===== src/rtl/muldiv_unit.sv =====
// Iterative MIPS multiply/divide unit with HI/LO registers; one iteration per clock, WIDTH iterations.
// Build option MULDIV_MADD_EN enables MADD/MSUB (op 110/111) accumulating into {hi,lo}.
//   state  | meaning
//   S_IDLE | waiting for issue; MTHI/MTLO complete here in one edge
//   S_RUN  | shift-add multiply or restoring divide, cnt_q counts down to 0
module muldiv_unit #(
  parameter int WIDTH = 32
) (
  input  logic             clk,
  input  logic             rst,
  input  logic             start,
  input  logic [2:0]       op,
  input  logic [WIDTH-1:0] rsdata,
  input  logic [WIDTH-1:0] rtdata,
  output logic             busy,
  output logic             done,
  output logic [WIDTH-1:0] hi,
  output logic [WIDTH-1:0] lo
);

  localparam int CW = $clog2(WIDTH);
  localparam logic [CW-1:0] CNT_LAST = CW'(WIDTH - 1);

  localparam logic [2:0] OP_MULT  = 3'b000;
  localparam logic [2:0] OP_MULTU = 3'b001;
  localparam logic [2:0] OP_DIV   = 3'b010;
  localparam logic [2:0] OP_DIVU  = 3'b011;
  localparam logic [2:0] OP_MTHI  = 3'b100;
  localparam logic [2:0] OP_MTLO  = 3'b101;
`ifdef MULDIV_MADD_EN
  localparam logic [2:0] OP_MADD  = 3'b110;
  localparam logic [2:0] OP_MSUB  = 3'b111;
`endif

  localparam logic [1:0] ACC_NONE = 2'd0;
  localparam logic [1:0] ACC_ADD  = 2'd1;
  localparam logic [1:0] ACC_SUB  = 2'd2;

  typedef enum logic {S_IDLE, S_RUN} state_t;

  state_t               state_q, state_d;
  logic [CW-1:0]        cnt_q, cnt_d;
  logic [2*WIDTH-1:0]   work_q, work_d;
  logic [WIDTH-1:0]     opnd_q, opnd_d;
  logic                 is_div_q, is_div_d;
  logic                 div0_q, div0_d;
  logic                 qneg_q, qneg_d;
  logic                 rneg_q, rneg_d;
  logic [1:0]           acc_q, acc_d;
  logic [WIDTH-1:0]     hi_q, hi_d;
  logic [WIDTH-1:0]     lo_q, lo_d;
  logic                 busy_q, busy_d;
  logic                 done_q, done_d;

  logic                 op_signed;
  logic                 op_div;
  logic                 sgn_a, sgn_b;
  logic [WIDTH-1:0]     mag_a, mag_b;
  logic [WIDTH:0]       mul_sum;
  logic [2*WIDTH-1:0]   mul_next;
  logic [WIDTH:0]       div_shl;
  logic [WIDTH:0]       div_sub;
  logic [2*WIDTH-1:0]   div_next;
  logic [2*WIDTH-1:0]   step;
  logic [2*WIDTH-1:0]   prod_s;
  logic [2*WIDTH-1:0]   mac;
  logic [WIDTH-1:0]     quot;
  logic [WIDTH-1:0]     rem;

  always_comb begin
    op_signed = (op == OP_MULT) || (op == OP_DIV) || (op[2:1] == 2'b11);
    op_div    = (op == OP_DIV) || (op == OP_DIVU);
    sgn_a     = op_signed & rsdata[WIDTH-1];
    sgn_b     = op_signed & rtdata[WIDTH-1];
    mag_a     = sgn_a ? (~rsdata + 1'b1) : rsdata;
    mag_b     = sgn_b ? (~rtdata + 1'b1) : rtdata;
  end

  // One iteration of each algorithm; work_q is {acc, multiplier} or {remainder, dividend/quotient}.
  always_comb begin
    mul_sum  = {1'b0, work_q[2*WIDTH-1:WIDTH]} + (work_q[0] ? {1'b0, opnd_q} : '0);
    mul_next = {mul_sum, work_q[WIDTH-1:1]};
    div_shl  = {work_q[2*WIDTH-1:WIDTH], work_q[WIDTH-1]};
    div_sub  = div_shl - {1'b0, opnd_q};
    div_next = div_sub[WIDTH] ? {div_shl[WIDTH-1:0], work_q[WIDTH-2:0], 1'b0}
                              : {div_sub[WIDTH-1:0], work_q[WIDTH-2:0], 1'b1};
    step     = is_div_q ? div_next : mul_next;
  end

  always_comb begin
    prod_s = qneg_q ? (~step + 1'b1) : step;
    case (acc_q)
      ACC_ADD: mac = {hi_q, lo_q} + prod_s;
      ACC_SUB: mac = {hi_q, lo_q} - prod_s;
      default: mac = prod_s;
    endcase
    quot = qneg_q ? (~step[WIDTH-1:0] + 1'b1) : step[WIDTH-1:0];
    rem  = rneg_q ? (~step[2*WIDTH-1:WIDTH] + 1'b1) : step[2*WIDTH-1:WIDTH];
  end

  always_comb begin
    state_d  = state_q;
    cnt_d    = cnt_q;
    work_d   = work_q;
    opnd_d   = opnd_q;
    is_div_d = is_div_q;
    div0_d   = div0_q;
    qneg_d   = qneg_q;
    rneg_d   = rneg_q;
    acc_d    = acc_q;
    hi_d     = hi_q;
    lo_d     = lo_q;
    busy_d   = busy_q;
    done_d   = 1'b0;

    case (state_q)
      S_IDLE: begin
        if (start) begin
          case (op)
            OP_MULT, OP_MULTU, OP_DIV, OP_DIVU
`ifdef MULDIV_MADD_EN
            , OP_MADD, OP_MSUB
`endif
            : begin
              state_d  = S_RUN;
              busy_d   = 1'b1;
              cnt_d    = CNT_LAST;
              is_div_d = op_div;
              div0_d   = op_div && (rtdata == '0);
              qneg_d   = sgn_a ^ sgn_b;
              rneg_d   = sgn_a;
              opnd_d   = op_div ? mag_b : mag_a;
              work_d   = {{WIDTH{1'b0}}, (op_div ? mag_a : mag_b)};
              acc_d    = ACC_NONE;
`ifdef MULDIV_MADD_EN
              if (op == OP_MADD) acc_d = ACC_ADD;
              if (op == OP_MSUB) acc_d = ACC_SUB;
`endif
            end
            OP_MTHI: hi_d = rsdata;
            OP_MTLO: lo_d = rsdata;
            default: ;
          endcase
        end
      end
      S_RUN: begin
        work_d = step;
        if (cnt_q == '0) begin
          state_d = S_IDLE;
          busy_d  = 1'b0;
          done_d  = 1'b1;
          if (is_div_q) begin
            // Divide by zero leaves the dividend in hi; remainder sign fix-up already yields rsdata.
            lo_d = div0_q ? {WIDTH{1'b1}} : quot;
            hi_d = rem;
          end else begin
            {hi_d, lo_d} = mac;
          end
        end else begin
          cnt_d = cnt_q - 1'b1;
        end
      end
      default: state_d = S_IDLE;
    endcase
  end

  always_ff @(posedge clk or posedge rst) begin
    if (rst) begin
      state_q  <= S_IDLE;
      cnt_q    <= '0;
      work_q   <= '0;
      opnd_q   <= '0;
      is_div_q <= 1'b0;
      div0_q   <= 1'b0;
      qneg_q   <= 1'b0;
      rneg_q   <= 1'b0;
      acc_q    <= ACC_NONE;
      hi_q     <= '0;
      lo_q     <= '0;
      busy_q   <= 1'b0;
      done_q   <= 1'b0;
    end else begin
      state_q  <= state_d;
      cnt_q    <= cnt_d;
      work_q   <= work_d;
      opnd_q   <= opnd_d;
      is_div_q <= is_div_d;
      div0_q   <= div0_d;
      qneg_q   <= qneg_d;
      rneg_q   <= rneg_d;
      acc_q    <= acc_d;
      hi_q     <= hi_d;
      lo_q     <= lo_d;
      busy_q   <= busy_d;
      done_q   <= done_d;
    end
  end

  assign busy = busy_q;
  assign done = done_q;
  assign hi   = hi_q;
  assign lo   = lo_q;

endmodule


===== config.mk =====
export PLATFORM = asap7
export DESIGN_NAME = muldiv_unit
export DESIGN_NICKNAME = d
export VERILOG_FILES = /design/src/rtl/muldiv_unit.sv
export SDC_FILE = /design/constraint.sdc
export NUM_CORES = 1
export LEC_CHECK = 0
export ABC_AREA = 1
export BUFFER_PORTS_ARGS = -buffer_cell BUFx2_ASAP7_75t_R
export CORE_ASPECT_RATIO = 0.7
export CORE_UTILIZATION = 60
export CORNER = TC
export CTS_CLUSTER_SIZE = 14
export DETAILED_ROUTE_END_ITERATION = 10
export GPL_ROUTABILITY_DRIVEN = 0
export PLACE_DENSITY = 0.81
export SLEW_MARGIN = 30
export SYNTH_ARGS = -nofsm -noshare
export SYNTH_HDL_FRONTEND = slang
export SYNTH_SLANG_ARGS = --single-unit

===== constraint.sdc =====
# times in ps, capacitances in fF
create_clock -name clk -period 1810 [get_ports clk]
set_clock_uncertainty 20 [all_clocks]
set_input_delay 271.5 -clock clk [delete_from_list [all_inputs] [get_ports clk]]
set_output_delay 271.5 -clock clk [all_outputs]
set_load 2 [all_outputs]

==> After elaboration in Yosys (flattened, before gate mapping) <==
Index checks and enable logic that the tools add are counted.
{ "word_totals": {"register_bits": 172, "input_bits": 70, "output_inout_bits": 66} }
{ "op_classes": {"eq_ne": 12, "n_reduce_logical": 14, "addsub": 8, "bitwise_logic": 9, "muxes": 38} }
{ "ops": {"columns": ["op", "count"], "rows": [
  ["$mux W32", 16],
  ["$mux W64", 5],
  ["$add A32 B1 Y32 const B", 4],
  ["$not A32 Y32", 4],
  ["$pmux W32 S2", 2],
  ["$pmux W64 S2", 1],
  ["$add A64 B1 Y64 const B", 1],
  ["$not A64 Y64", 1],
  ["$add A32 B32 Y33", 1],
  ["$sub A33 B32 Y33", 1],
  ["$logic_not A32 Y1", 1],
  ["$mux W5", 3],
  ["$reduce_and A3 Y1", 5],
  ["$pmux W5 S2", 1],
  ["$mux W1", 8],
  ["$ne A2 B1 Y1 const B", 4],
  ["$eq A3 B2 Y1 const B", 2],
  ["$eq A3 B3 Y1 const B", 2],
  ["$logic_not A5 Y1", 1],
  ["$sub A5 B1 Y5 const B", 1],
  ["$ne A2 B2 Y1 const B", 2],
  ["$pmux W1 S2", 2],
  ["$reduce_or A4 Y1", 1],
  ["$eq A3 B1 Y1 const B", 1],
  ["other kinds (8)", 11]
]} }

==> Depth between registers and ports, before layout <==
Gate-level depths: netlist of the first run.
{ "logic_depth": {"depth_word": 10, "mapped_depth": 26} }

==> Worst setup path before layout of the first run <==
Ideal clock, no wire load.
{ "synth_timing": {"path_kind": "input-to-reg", "start": "input port rsdata[0]", "end": "register opnd_q[27]", "t_required_ps": 1766.6, "path_stages": 18, "setup_time_ps": 23.4, "arrival_time_ps": 677.7, "slack_ps": 1089.0, "path_buffers": 0, "cell_sequence": "INVx1 -> AND3x1 -> AND3x1 -> NAND2x1 -> OR3x1 -> NOR2x1 -> NAND2x1 -> NOR2x1 -> AND3x1 -> NAND2x1 -> OR3x1 -> NOR2x1 -> NAND2x1 -> NOR2x1 -> NOR2x1 -> XOR2x2 -> AOI22x1 -> NAND2x1"} }
{ "synth_via": {"elab_chain_cells": 4} }
{ "synth_rtl": {"columns": ["item", "line", "text"], "rows": [
  ["from (decl)", "13", "input logic [WIDTH-1:0] rsdata,"],
  ["$not A32 Y32", "75", "mag_a = sgn_a ? (~rsdata + 1'b1) : rsdata;"],
  ["$add A32 B1 Y32", "75", null],
  ["$mux W32", "75", null],
  ["$mux W32", "132", "opnd_d = op_div ? mag_b : mag_a;"],
  ["to (signal assigned)", "186", "opnd_q <= opnd_d;"],
  ["to (decl)", "44", "logic [WIDTH-1:0] opnd_q, opnd_d;"]
]} }
Every way passes these cells.
A chain may end at the register's enable or synchronous reset.

==> Final worst setup path of the first run <==
{ "layout_timing": {"start": "register work_q[31]", "end": "register hi_q[30], in the netlist hi[30]"} }
{ "layout_via": {"elab_chain_cells": 9, "elab_cells_between_ends": 12, "classes_between": "add/sub: 3; mux: 7; bitwise: 2"} }
{ "layout_rtl": {"columns": ["item", "line", "text"], "rows": [
  ["from (decl)", "43", "logic [2*WIDTH-1:0] work_q, work_d;"],
  ["from (signal assigned)", "185", "work_q <= work_d;"],
  ["$sub A33 B32 Y33", "84", "div_sub = div_shl - {1'b0, opnd_q};"],
  ["$mux W64", "85", "div_next = div_sub[WIDTH] ? {div_shl[WIDTH-1:0], work_q[WIDTH-2:0], 1'b0}"],
  ["$mux W64 (*)", "87", "step = is_div_q ? div_next : mul_next;"],
  ["$not A64 Y64 or $not A32 Y32 (tied branches)", "91, 98", null],
  ["$add A64 B1 Y64 or $add A32 B1 Y32 (tied branches)", "91, 98", null],
  ["$mux W64 or $mux W32 (tied branches)", "91, 98", null],
  ["$mux W32 (*)", "152", "if (is_div_q) begin"],
  ["$mux W32 (*)", "148", "if (cnt_q == '0) begin"],
  ["$pmux W32 S2 (*)", "116", "case (state_q)"],
  ["to (signal assigned)", "192", "hi_q <= hi_d;"],
  ["to (decl)", "50", "logic [WIDTH-1:0] hi_q, hi_d;"]
]} }
Every way passes the cells marked *; elsewhere a longest branch is shown, timed or not. The select of a mux whose other input is x is not followed.

==> results of run 1 <==
## registers in the layout (all words and copies together), names as in the netlist, 5 cells and up
name / count
work_q: 64
hi: 32
lo: 32
opnd_q: 32
cnt_q: 5
## path summary, 6_finish.rpt
kind / startpoint / to / slack, ps / depth (start not counted)
worst max-delay path: work_q[31]$_DFFE_PP0P_ / hi[30]$_DFFE_PP0P_ / 1050 / 24
worst min-delay path: lo[13]$_DFFE_PP0P_ / lo[13]$_DFFE_PP0P_ / 39 / 1
worst max register to register: work_q[31]$_DFFE_PP0P_ / hi[30]$_DFFE_PP0P_ / 1050 / 24
worst min register to register: lo[13]$_DFFE_PP0P_ / lo[13]$_DFFE_PP0P_ / 39 / 1
max in group asynchronous: rst / opnd_q[9]$_DFFE_PP0P_ / 1280 / 6
min in group asynchronous: rst / cnt_q[4]$_DFFE_PP0P_ / 186 / 2
## cell usage in the layout (no fill, tap or decap), types with 44 or more instances in the layout
cell	Yosys	final
XOR2x2	146	146
AO221x1	47	47
AOI21x1	244	244
DFFASRHQNx1	172	172
OA21x2	106	106
AO22x1	50	50
OAI21x1	212	212
AO21x1	143	143
NAND2x1	351	351
INVx1	450	447
BUFx2	99	135
NOR2x1	345	345
AND3x1	84	84
AND2x2	104	104
OR3x1	44	44
TIEHIx1	1	172
## kinds of logic (layout without fill, tap and decap cells)
family                     Yosys count  in the layout
xor gates and xnor gates           177            177
DFF                                172            172
and+or+nand+nor                   1020           1020
adders and majority gates            2              2
other                                1            172
AOI/OAI and AO/OA                  881            881
buffers and inverters              579            647
## final cells by class
class / instances / area, um2 / area share (%)
Multi-Input combinational cell: 2080 / 224 / 65.1
Sequential cell: 172 / 65.2 / 18.9
Inverter: 455 / 20.1 / 5.83
Timing Repair Buffer: 161 / 14.7 / 4.28
Tie cell: 172 / 7.52 / 2.18
Clock buffer: 18 / 5.48 / 1.59
Tap cell: 178 / 5.19 / 1.51
Clock inverter: 13 / 1.97 / 0.571
## critical path, delay by kind of cell (launching register included)
| family | cells | cell delay (ps) |
|---|---|---|
| compound gates | 9 | 203 |
| fa+ha+maj | 1 | 44 |
| buf+inv | 3 | 98 |
| flops | 1 | 78 |
| simple gates | 11 | 278 |
## per-stage QoR
| step | utilization [%] | instance area (um2) |
|---|---|---|
| 2_1_floorplan | - | 327 |
| 3_3_place_gp | 63.2 | 334 |
| 3_5_place_dp | 63.4 | 335 |
| 4_1_cts | 64.8 | 342 |
| 5_1_grt | 65.3 | 345 |
| 6_report | 65.3 | 345 |
## layer usage
metal / GRT usage, % / wire [um]
M2: 42.1 / 2930
M3: 31.0 / 4010
M4: 12.1 / 2300
M5: 2.67 / 203
M6: 0.486 / 49
M7: 0 / 0
==> results.md, run 1 <==
* Seq/Total Area, Yosys at 20.4%
* Num ports at 136
* GRT overflow at 0
* Synth Cell Area at 320 um2
* Area contributors post-synth: DFFASRHQNx1 20%, NAND2x1 9.6%, NOR2x1 9.4%
* Setup violators final at 0
* Filler cell count at 2690
* Die Area at 631 um2
* Simple-gate share of the synthesized area at 29.4%
* CP endpoint kind: register
* Vias at 27300
* DRT iter0 DRCs at 721
* Period utilisation layout at 42.0%
* Final worst slack at 1050 ps
* Syn_area_per_cell at 0.113 um2
* Pre-antenna DRT Iters at 4
* Arrival @ worst endpoint at 799 ps
* GRT Total Usage at 17.8%
* Vias per inst at 8.39
* PortBufs at 135
* Worst-path cell chain: INVx1 -> NOR2x1 -> FAx1 -> INVx1 -> NOR2x1 -> OAI21x1 -> OAI21x1 -> AOI21x1 -> OAI21x1 -> NAND2x2 -> NAND2x2 -> BUFx12f -> NOR2x1 -> OAI21x1 -> NOR2x1 -> NAND2x2 -> NOR2x1 -> NAND2x1 -> AOI21x1 -> NAND2x1 -> OAI21x1 -> NOR2x1 -> OAI21x1 -> AOI21x1
* Fin. max-slew vios at 0
* Area grow syn2layout at 7.77%
* Main synth FF type: DFFASRHQNx1
* Max Clock Freq at 1.31 GHz
* Clk buf depth at 2
* Area share of xor/xnor cells in the synthesized design at 8.89%
* Count leader, synth: INVx1
* Core box area at 528 um2
* Slew headroom at 16.3%
* Final hold vios at 0
* CP max stage cell: DFFASRHQNx1
* Post-route minimum period at 760 ps
* Setup Fix Bufs, Post-CTS at 0
* Wire per inst at 2.92 um
* Synth cell types at 42
* Share of layout cells above drive strength 1 at 20.8%
* Hold_ws at 38.8 ps
* N_diodes at 0
* Max incr delay on CP at 78 ps
* Clk slew on worst S/H paths at 15 ps
* Critical path class: register to register
* Chip height at 21.3 um
* H-tree Lvls at 4
* Measured slew at the worst slew-check pin at 268 ps
* Max Cap Viol at 0
* Hold Crit Class: register to register
* Worst skew pair latency at 85 ps
* Final std cells w/o fill at 3249
* Row cnt at 71
* Die width at 29.6 um
* Most common library cells after synthesis: 450 x INVx1, 351 x NAND2x1, 345 x NOR2x1
* Clock Sink Count at 172
* Vias in the first global route at 23400
* Routed Antenna Nets at 0
* Worst setup SP type: register
* Ys Warns at 1
* RSZ-0062 raised after global routing: false
* NumNets Final at 3131
* Number of CTS-inserted buffers at 17
* CTS Root Cell: BUFx8
* Pre-CTS setup slack at 1011 ps
* Hold-fix buffers, CTS at 0
* First-pass GRT wire length at 13.7 mm
* WL final at 9.50 mm
* Compound-Gate Fraction of Synth Area at 31.7%
* CTS tree: built
* Adder-cell share of the synthesized area at 0.128%
* Post_cts resized at 0
* Critical path fanouts, max at 15
* Post-synth top area share at 20.4%
* Synthesized instance count at 2832
* DRC Markers at 0
* Pin count of the biggest net entering global routing at 126
* Area leader, netlist: DFFASRHQNx1
* Main combinational cell family by area after synthesis: compound AO/OA/AOI/OAI gates
* Dpl hpwl at 7.73 mm
* Placed cells at 3209
* Starting Density at 60.6%
* Worst Path Required at 1849 ps
* Final setup TNS at 0 ps
* FFs w/ async S/R, synth at 100%
* Status: complete, no violations
* Yosys reg bits at 172
Power of run 1 is left out: the tool's default activity adds up to more than one toggle a clock period on the data nets, which glitch-free logic cannot reach.
==> inputs of run 2 (changes only) <==
- clock period: 1810 -> 715 ps (I/O delays scaled with it)
==> run 2 against run 1 <==
Effect of this change: wire length rose by 2.0%; first-iteration DRC count fell by 5.4%; sequential share of layout area fell by 0.11 points; non-clock buffer count rose by 36; count of clock-buffer cells in the layout rose by 3; design area rose by 0.60%; global-route usage rose by 0.47 points; sequential cell count did not move; utilization rose by 0.39 points; final cell count rose by 1.1%; via count rose by 0.99%; highest routed layer unchanged.
==> results.md, run 2 (synthesis gave the netlist of run 1 again) <==
* Critical path fanouts, max at 16
* Area occupied by multi-input gates at 224 um2
* GRT overflow at 0
* Filler cell count at 2689
* Wire per inst at 2.95 um
* Hold Crit Class: input pin to asynchronous set/reset pin
* N_diodes at 0
* Max Cap Viol at 0
* Routed Antenna Nets at 0
* Worst-path cell chain: INVx1 -> NAND2x1 -> AOI21x1 -> AOI21x1 -> OAI21x1 -> AOI21x1 -> BUFx3 -> NAND3x1 -> NAND2x2 -> BUFx3 -> NAND2x1 -> INVx1 -> OAI21x1 -> NOR2x1 -> NAND2x1 -> AOI211x1 -> NAND2x1 -> NAND2x1 -> XNOR2x2 -> NAND2x1 -> AOI22x1
* Setup violators final at 0
* Die Area at 631 um2
* Clk slew on worst S/H paths at 15 ps
* Vias in the first global route at 23700
* RSZ-0062 raised after global routing: false
* Fin. max-slew vios at 0
* CTS tree: built
* Setup Fix Bufs, Post-CTS at 0
* Share of layout cells above drive strength 1 at 21.7%
* Post_cts resized at 0
* Vias at 27500
* Register area at 65.2 um2
* Most used cell, CP: NAND2x1
* Post-route minimum period at 692 ps
* Worst Path Required at 750 ps
* Final hold vios at 0
* DRC Markers at 0
* Worst setup SP type: register
* Final setup TNS at 0 ps
* DRT iter0 DRCs at 682
* Starting Density at 60.6%
* Chip height at 21.3 um
* Most frequent cells in the layout: 447 x INVx1, 351 x NAND2x1, 345 x NOR2x1
* WL final at 9.69 mm
* GRT Total Usage at 18.2%
* Status: complete, no violations
* Max Clock Freq at 1.44 GHz
* Register-to-register setup slack at 23 ps
* Clk buf depth at 2
* Num ports at 136
* Area grow syn2layout at 8.41%
* Row cnt at 71
* Measured slew at the worst slew-check pin at 239 ps
* Hold-fix buffers, CTS at 0
* Core box area at 528 um2
* Commonest non-fill, non-tap cell in the layout: INVx1
* Dpl hpwl at 8.01 mm
* Max reg flops at 64
* Pre-antenna DRT Iters at 6
* CP max stage cell: DFFASRHQNx1
* Vias per inst at 8.38
* NumNets Final at 3167
* Arrival @ worst endpoint at 728 ps
* Worst skew pair latency at 85 ps
* PortBufs at 135
* Pin count of the biggest net entering global routing at 92
* Die width at 29.6 um
* Slew headroom at 25.2%
* First-pass GRT wire length at 14.1 mm
* CTS Root Cell: BUFx8
* Period utilisation layout at 96.9%
* Clock Sink Count at 172
* Max incr delay on CP at 78 ps
* Critical path class: register to register
* CP endpoint kind: register
* Number of CTS-inserted buffers at 17
* H-tree Lvls at 4
* Largest register by flop count: work_q
[run 2: per-layer routing]
metal	global-route usage, %	wire length, um
M7	0	0
M6	0.566	68
M3	31.9	4140
M4	12.2	2320
M5	2.87	216
M2	43.1	2950
[run 2: critical path: cells and delay by family, from the launching register on]
family          cells  cell delay, ps
buf+inv             4             124
flops               1              78
compound gates      7             182
simple gates        9             219
xor+xnor            1              34
[run 2: final cells by class]
type,count,share of cell area (%)
sequential,172,18.8
clock inverter,11,0.471
timing repair buffer,197,4.77
tap,178,1.50
multi-input combinational,2080,64.7
clock buffer,21,1.75
tie,172,2.17
inverter,455,5.79
[run 2: metrics by stage]
stage                     utilization [%]  area, um2  hold slack [ps]  cells  worst slack (ps)
after floorplan                         -        327             36.4   3003              88.2
after global placement               63.9        337             38.1   3245              43.4
after detailed placement             63.9        337             37.9   3245              29.1
after CTS                            65.4        345             31.3   3277              27.2
after global routing                 65.7        347             8.71   3286              7.67
final                                65.7        347             15.0   3286              22.5
[run 2: worst paths after layout]
path,start,endpoint,depth (start not counted)
max,work_q[47]$_DFFE_PP0P_,hi[13]$_DFFE_PP0P_,21
min,rst,done$_DFF_PP0_,2
max reg2reg,work_q[47]$_DFFE_PP0P_,hi[13]$_DFFE_PP0P_,21
min reg2reg,lo[15]$_DFFE_PP0P_,lo[15]$_DFFE_PP0P_,1
max in group asynchronous,rst,work_q[37]$_DFFE_PP0P_,4
min in group clk,rsdata[13],lo[13]$_DFFE_PP0P_,3
Power of run 2 is left out for the same reason.
==> inputs of run 3 (changes only) <==
- CAP_MARGIN: unset -> 10
- CTS_BUF_LIST: unset -> BUFx2_ASAP7_75t_R
- SKIP_CTS_REPAIR_TIMING: unset -> 1
==> run 3 against run 2 <==
Effect of this change: register-to-register slack got worse by 7 ps; worst setup slack worse by 6.5 ps; design area shrank 1.2%; die area unchanged; largest cell class unchanged.
==> results.md, run 3 (synthesis gave the netlist of run 1 again) <==
* Period utilisation layout at 97.8%
* First-pass GRT wire length at 14.0 mm
* Clk slew on worst S/H paths at 56 ps
* Row cnt at 71
* Hold Crit Class: input pin to register
* GRT Total Usage at 18.1%
* Wire per inst at 2.93 um
* Measured slew at the worst slew-check pin at 235 ps
* Slew headroom at 26.5%
* Final Instance Area at 342 um2
* Clk buf depth at 2
* Area occupied by multi-input gates at 224 um2
* Worst-path cell chain: INVx1 -> NAND2x1 -> AOI21x1 -> AOI21x1 -> OAI21x1 -> AOI21x1 -> BUFx3 -> NAND3x1 -> NAND2x2 -> BUFx3 -> NAND2x1 -> INVx1 -> OAI21x1 -> NOR2x1 -> NAND2x1 -> AOI211x1 -> NAND2x1 -> NAND2x1 -> XNOR2x2 -> NAND2x1 -> AOI22x1
* Vias at 27500
* Core box area at 528 um2
* Placed cells at 3245
* Final std cells w/o fill at 3290
* Most frequent cells in the layout: 447 x INVx1, 350 x NAND2x1, 345 x NOR2x1
* Grt peak-use layer: M2
* Clock Sink Count at 172
* M2 usage at 43.3%
* Num ports at 136
* Worst Path Buf+Inv at 4
* Pre-antenna DRT Iters at 4
* Dpl hpwl at 8.01 mm
* M3 routed WL at 4.13 mm
* Wl on M2 at 2.95 mm
* Status: complete, no violations
* NumNets Final at 3171
* Arrival @ worst endpoint at 758 ps
* CP startpoint: work_q[47]$_DFFE_PP0P_
* Min-delay src: rtdata[0]
* Vias per inst at 8.35
* GRT overflow at 0
* WL final at 9.64 mm
* Max reg flops at 64
* Fin util at 64.9%
* Critical path fanouts, max at 16
* Max Cap Viol at 0
* CP max stage cell: DFFASRHQNx1
* Fin. max-slew vios at 0
* Die Area at 631 um2
* N_diodes at 0
* Chip height at 21.3 um
* Final hold vios at 0
* Area after DPL at 337 um2
* Setup violators final at 0
* M4 wire len at 2.36 mm
* Vias in the first global route at 23700
* Pin count of the biggest net entering global routing at 92
* FF-to-FF Start: work_q[47]$_DFFE_PP0P_
* Max Clock Freq at 1.43 GHz
* Register area at 65.2 um2
* Number of CTS-inserted buffers at 17
* H-tree Lvls at 4
* M3 Use GR at 31.8%
* RSZ-0062 raised after global routing: false
* CP endpoint kind: register
* CP top delay family: simple AND/OR/NAND/NOR gates
* PortBufs at 135
* Critical path class: register to register
* CTS tree: built
* DRC Markers at 0
* Area grow syn2layout at 7.09%
* Worst setup SP type: register
* Routed Antenna Nets at 0
* CTS Root Cell: BUFx2
* Most used cell, CP: NAND2x1
* Filler cell count at 2761
* Starting Density at 60.6%
* M4 Use GR at 11.9%
* Post-route minimum period at 699 ps
* Die width at 29.6 um
* Final setup TNS at 0 ps
* Max incr delay on CP at 88 ps
* Largest register by flop count: work_q
* DRT iter0 DRCs at 686
* Worst skew pair latency at 101 ps
* Worst Path Required at 774 ps
* Commonest non-fill, non-tap cell in the layout: INVx1
* Share of layout cells above drive strength 1 at 21.9%
==> run 3: cell count changes in the layout (fill, tap and decap cells not counted), sizes merged <==
cell  change
INV       +4
==> run 3: path summary, 6_finish.rpt <==
path	slack, ps	end	depth (start not counted)
max	16	hi[13]$_DFFE_PP0P_	21
min	12	opnd_q[0]$_DFFE_PP0P_	2
max reg2reg	16	hi[13]$_DFFE_PP0P_	21
min reg2reg	37	div0_q$_DFFE_PP0P_	1
max in group asynchronous	485	work_q[12]$_DFFE_PP0P_	6
min in group asynchronous	20	done$_DFF_PP0_	4
==> run 3: per-layer routing <==
metal	vias up	share of wire (%)
M1	9610	-
M2	14400	31
M3	3121	43
M4	306	24
M5	28	1.9
M6	0	0.29
M7	-	0
==> run 3: cell type report <==
type,count,area share (%)
clock inverter,15,0.545
tie,172,2.20
multi-input combinational,2080,65.6
timing repair buffer,201,4.92
sequential,172,19.0
clock buffer,17,0.362
tap,178,1.52
inverter,455,5.86
==> run 3: through the flow <==
stage	setup slack [ps]	hold slack, ps
5_1_grt	0.525	0.819
4_1_cts	17.4	7.30
6_report	16.0	11.7
3_5_place_dp	29.1	37.9
3_3_place_gp	43.4	38.1
2_1_floorplan	88.2	36.4
Power of run 3 is left out for the same reason.
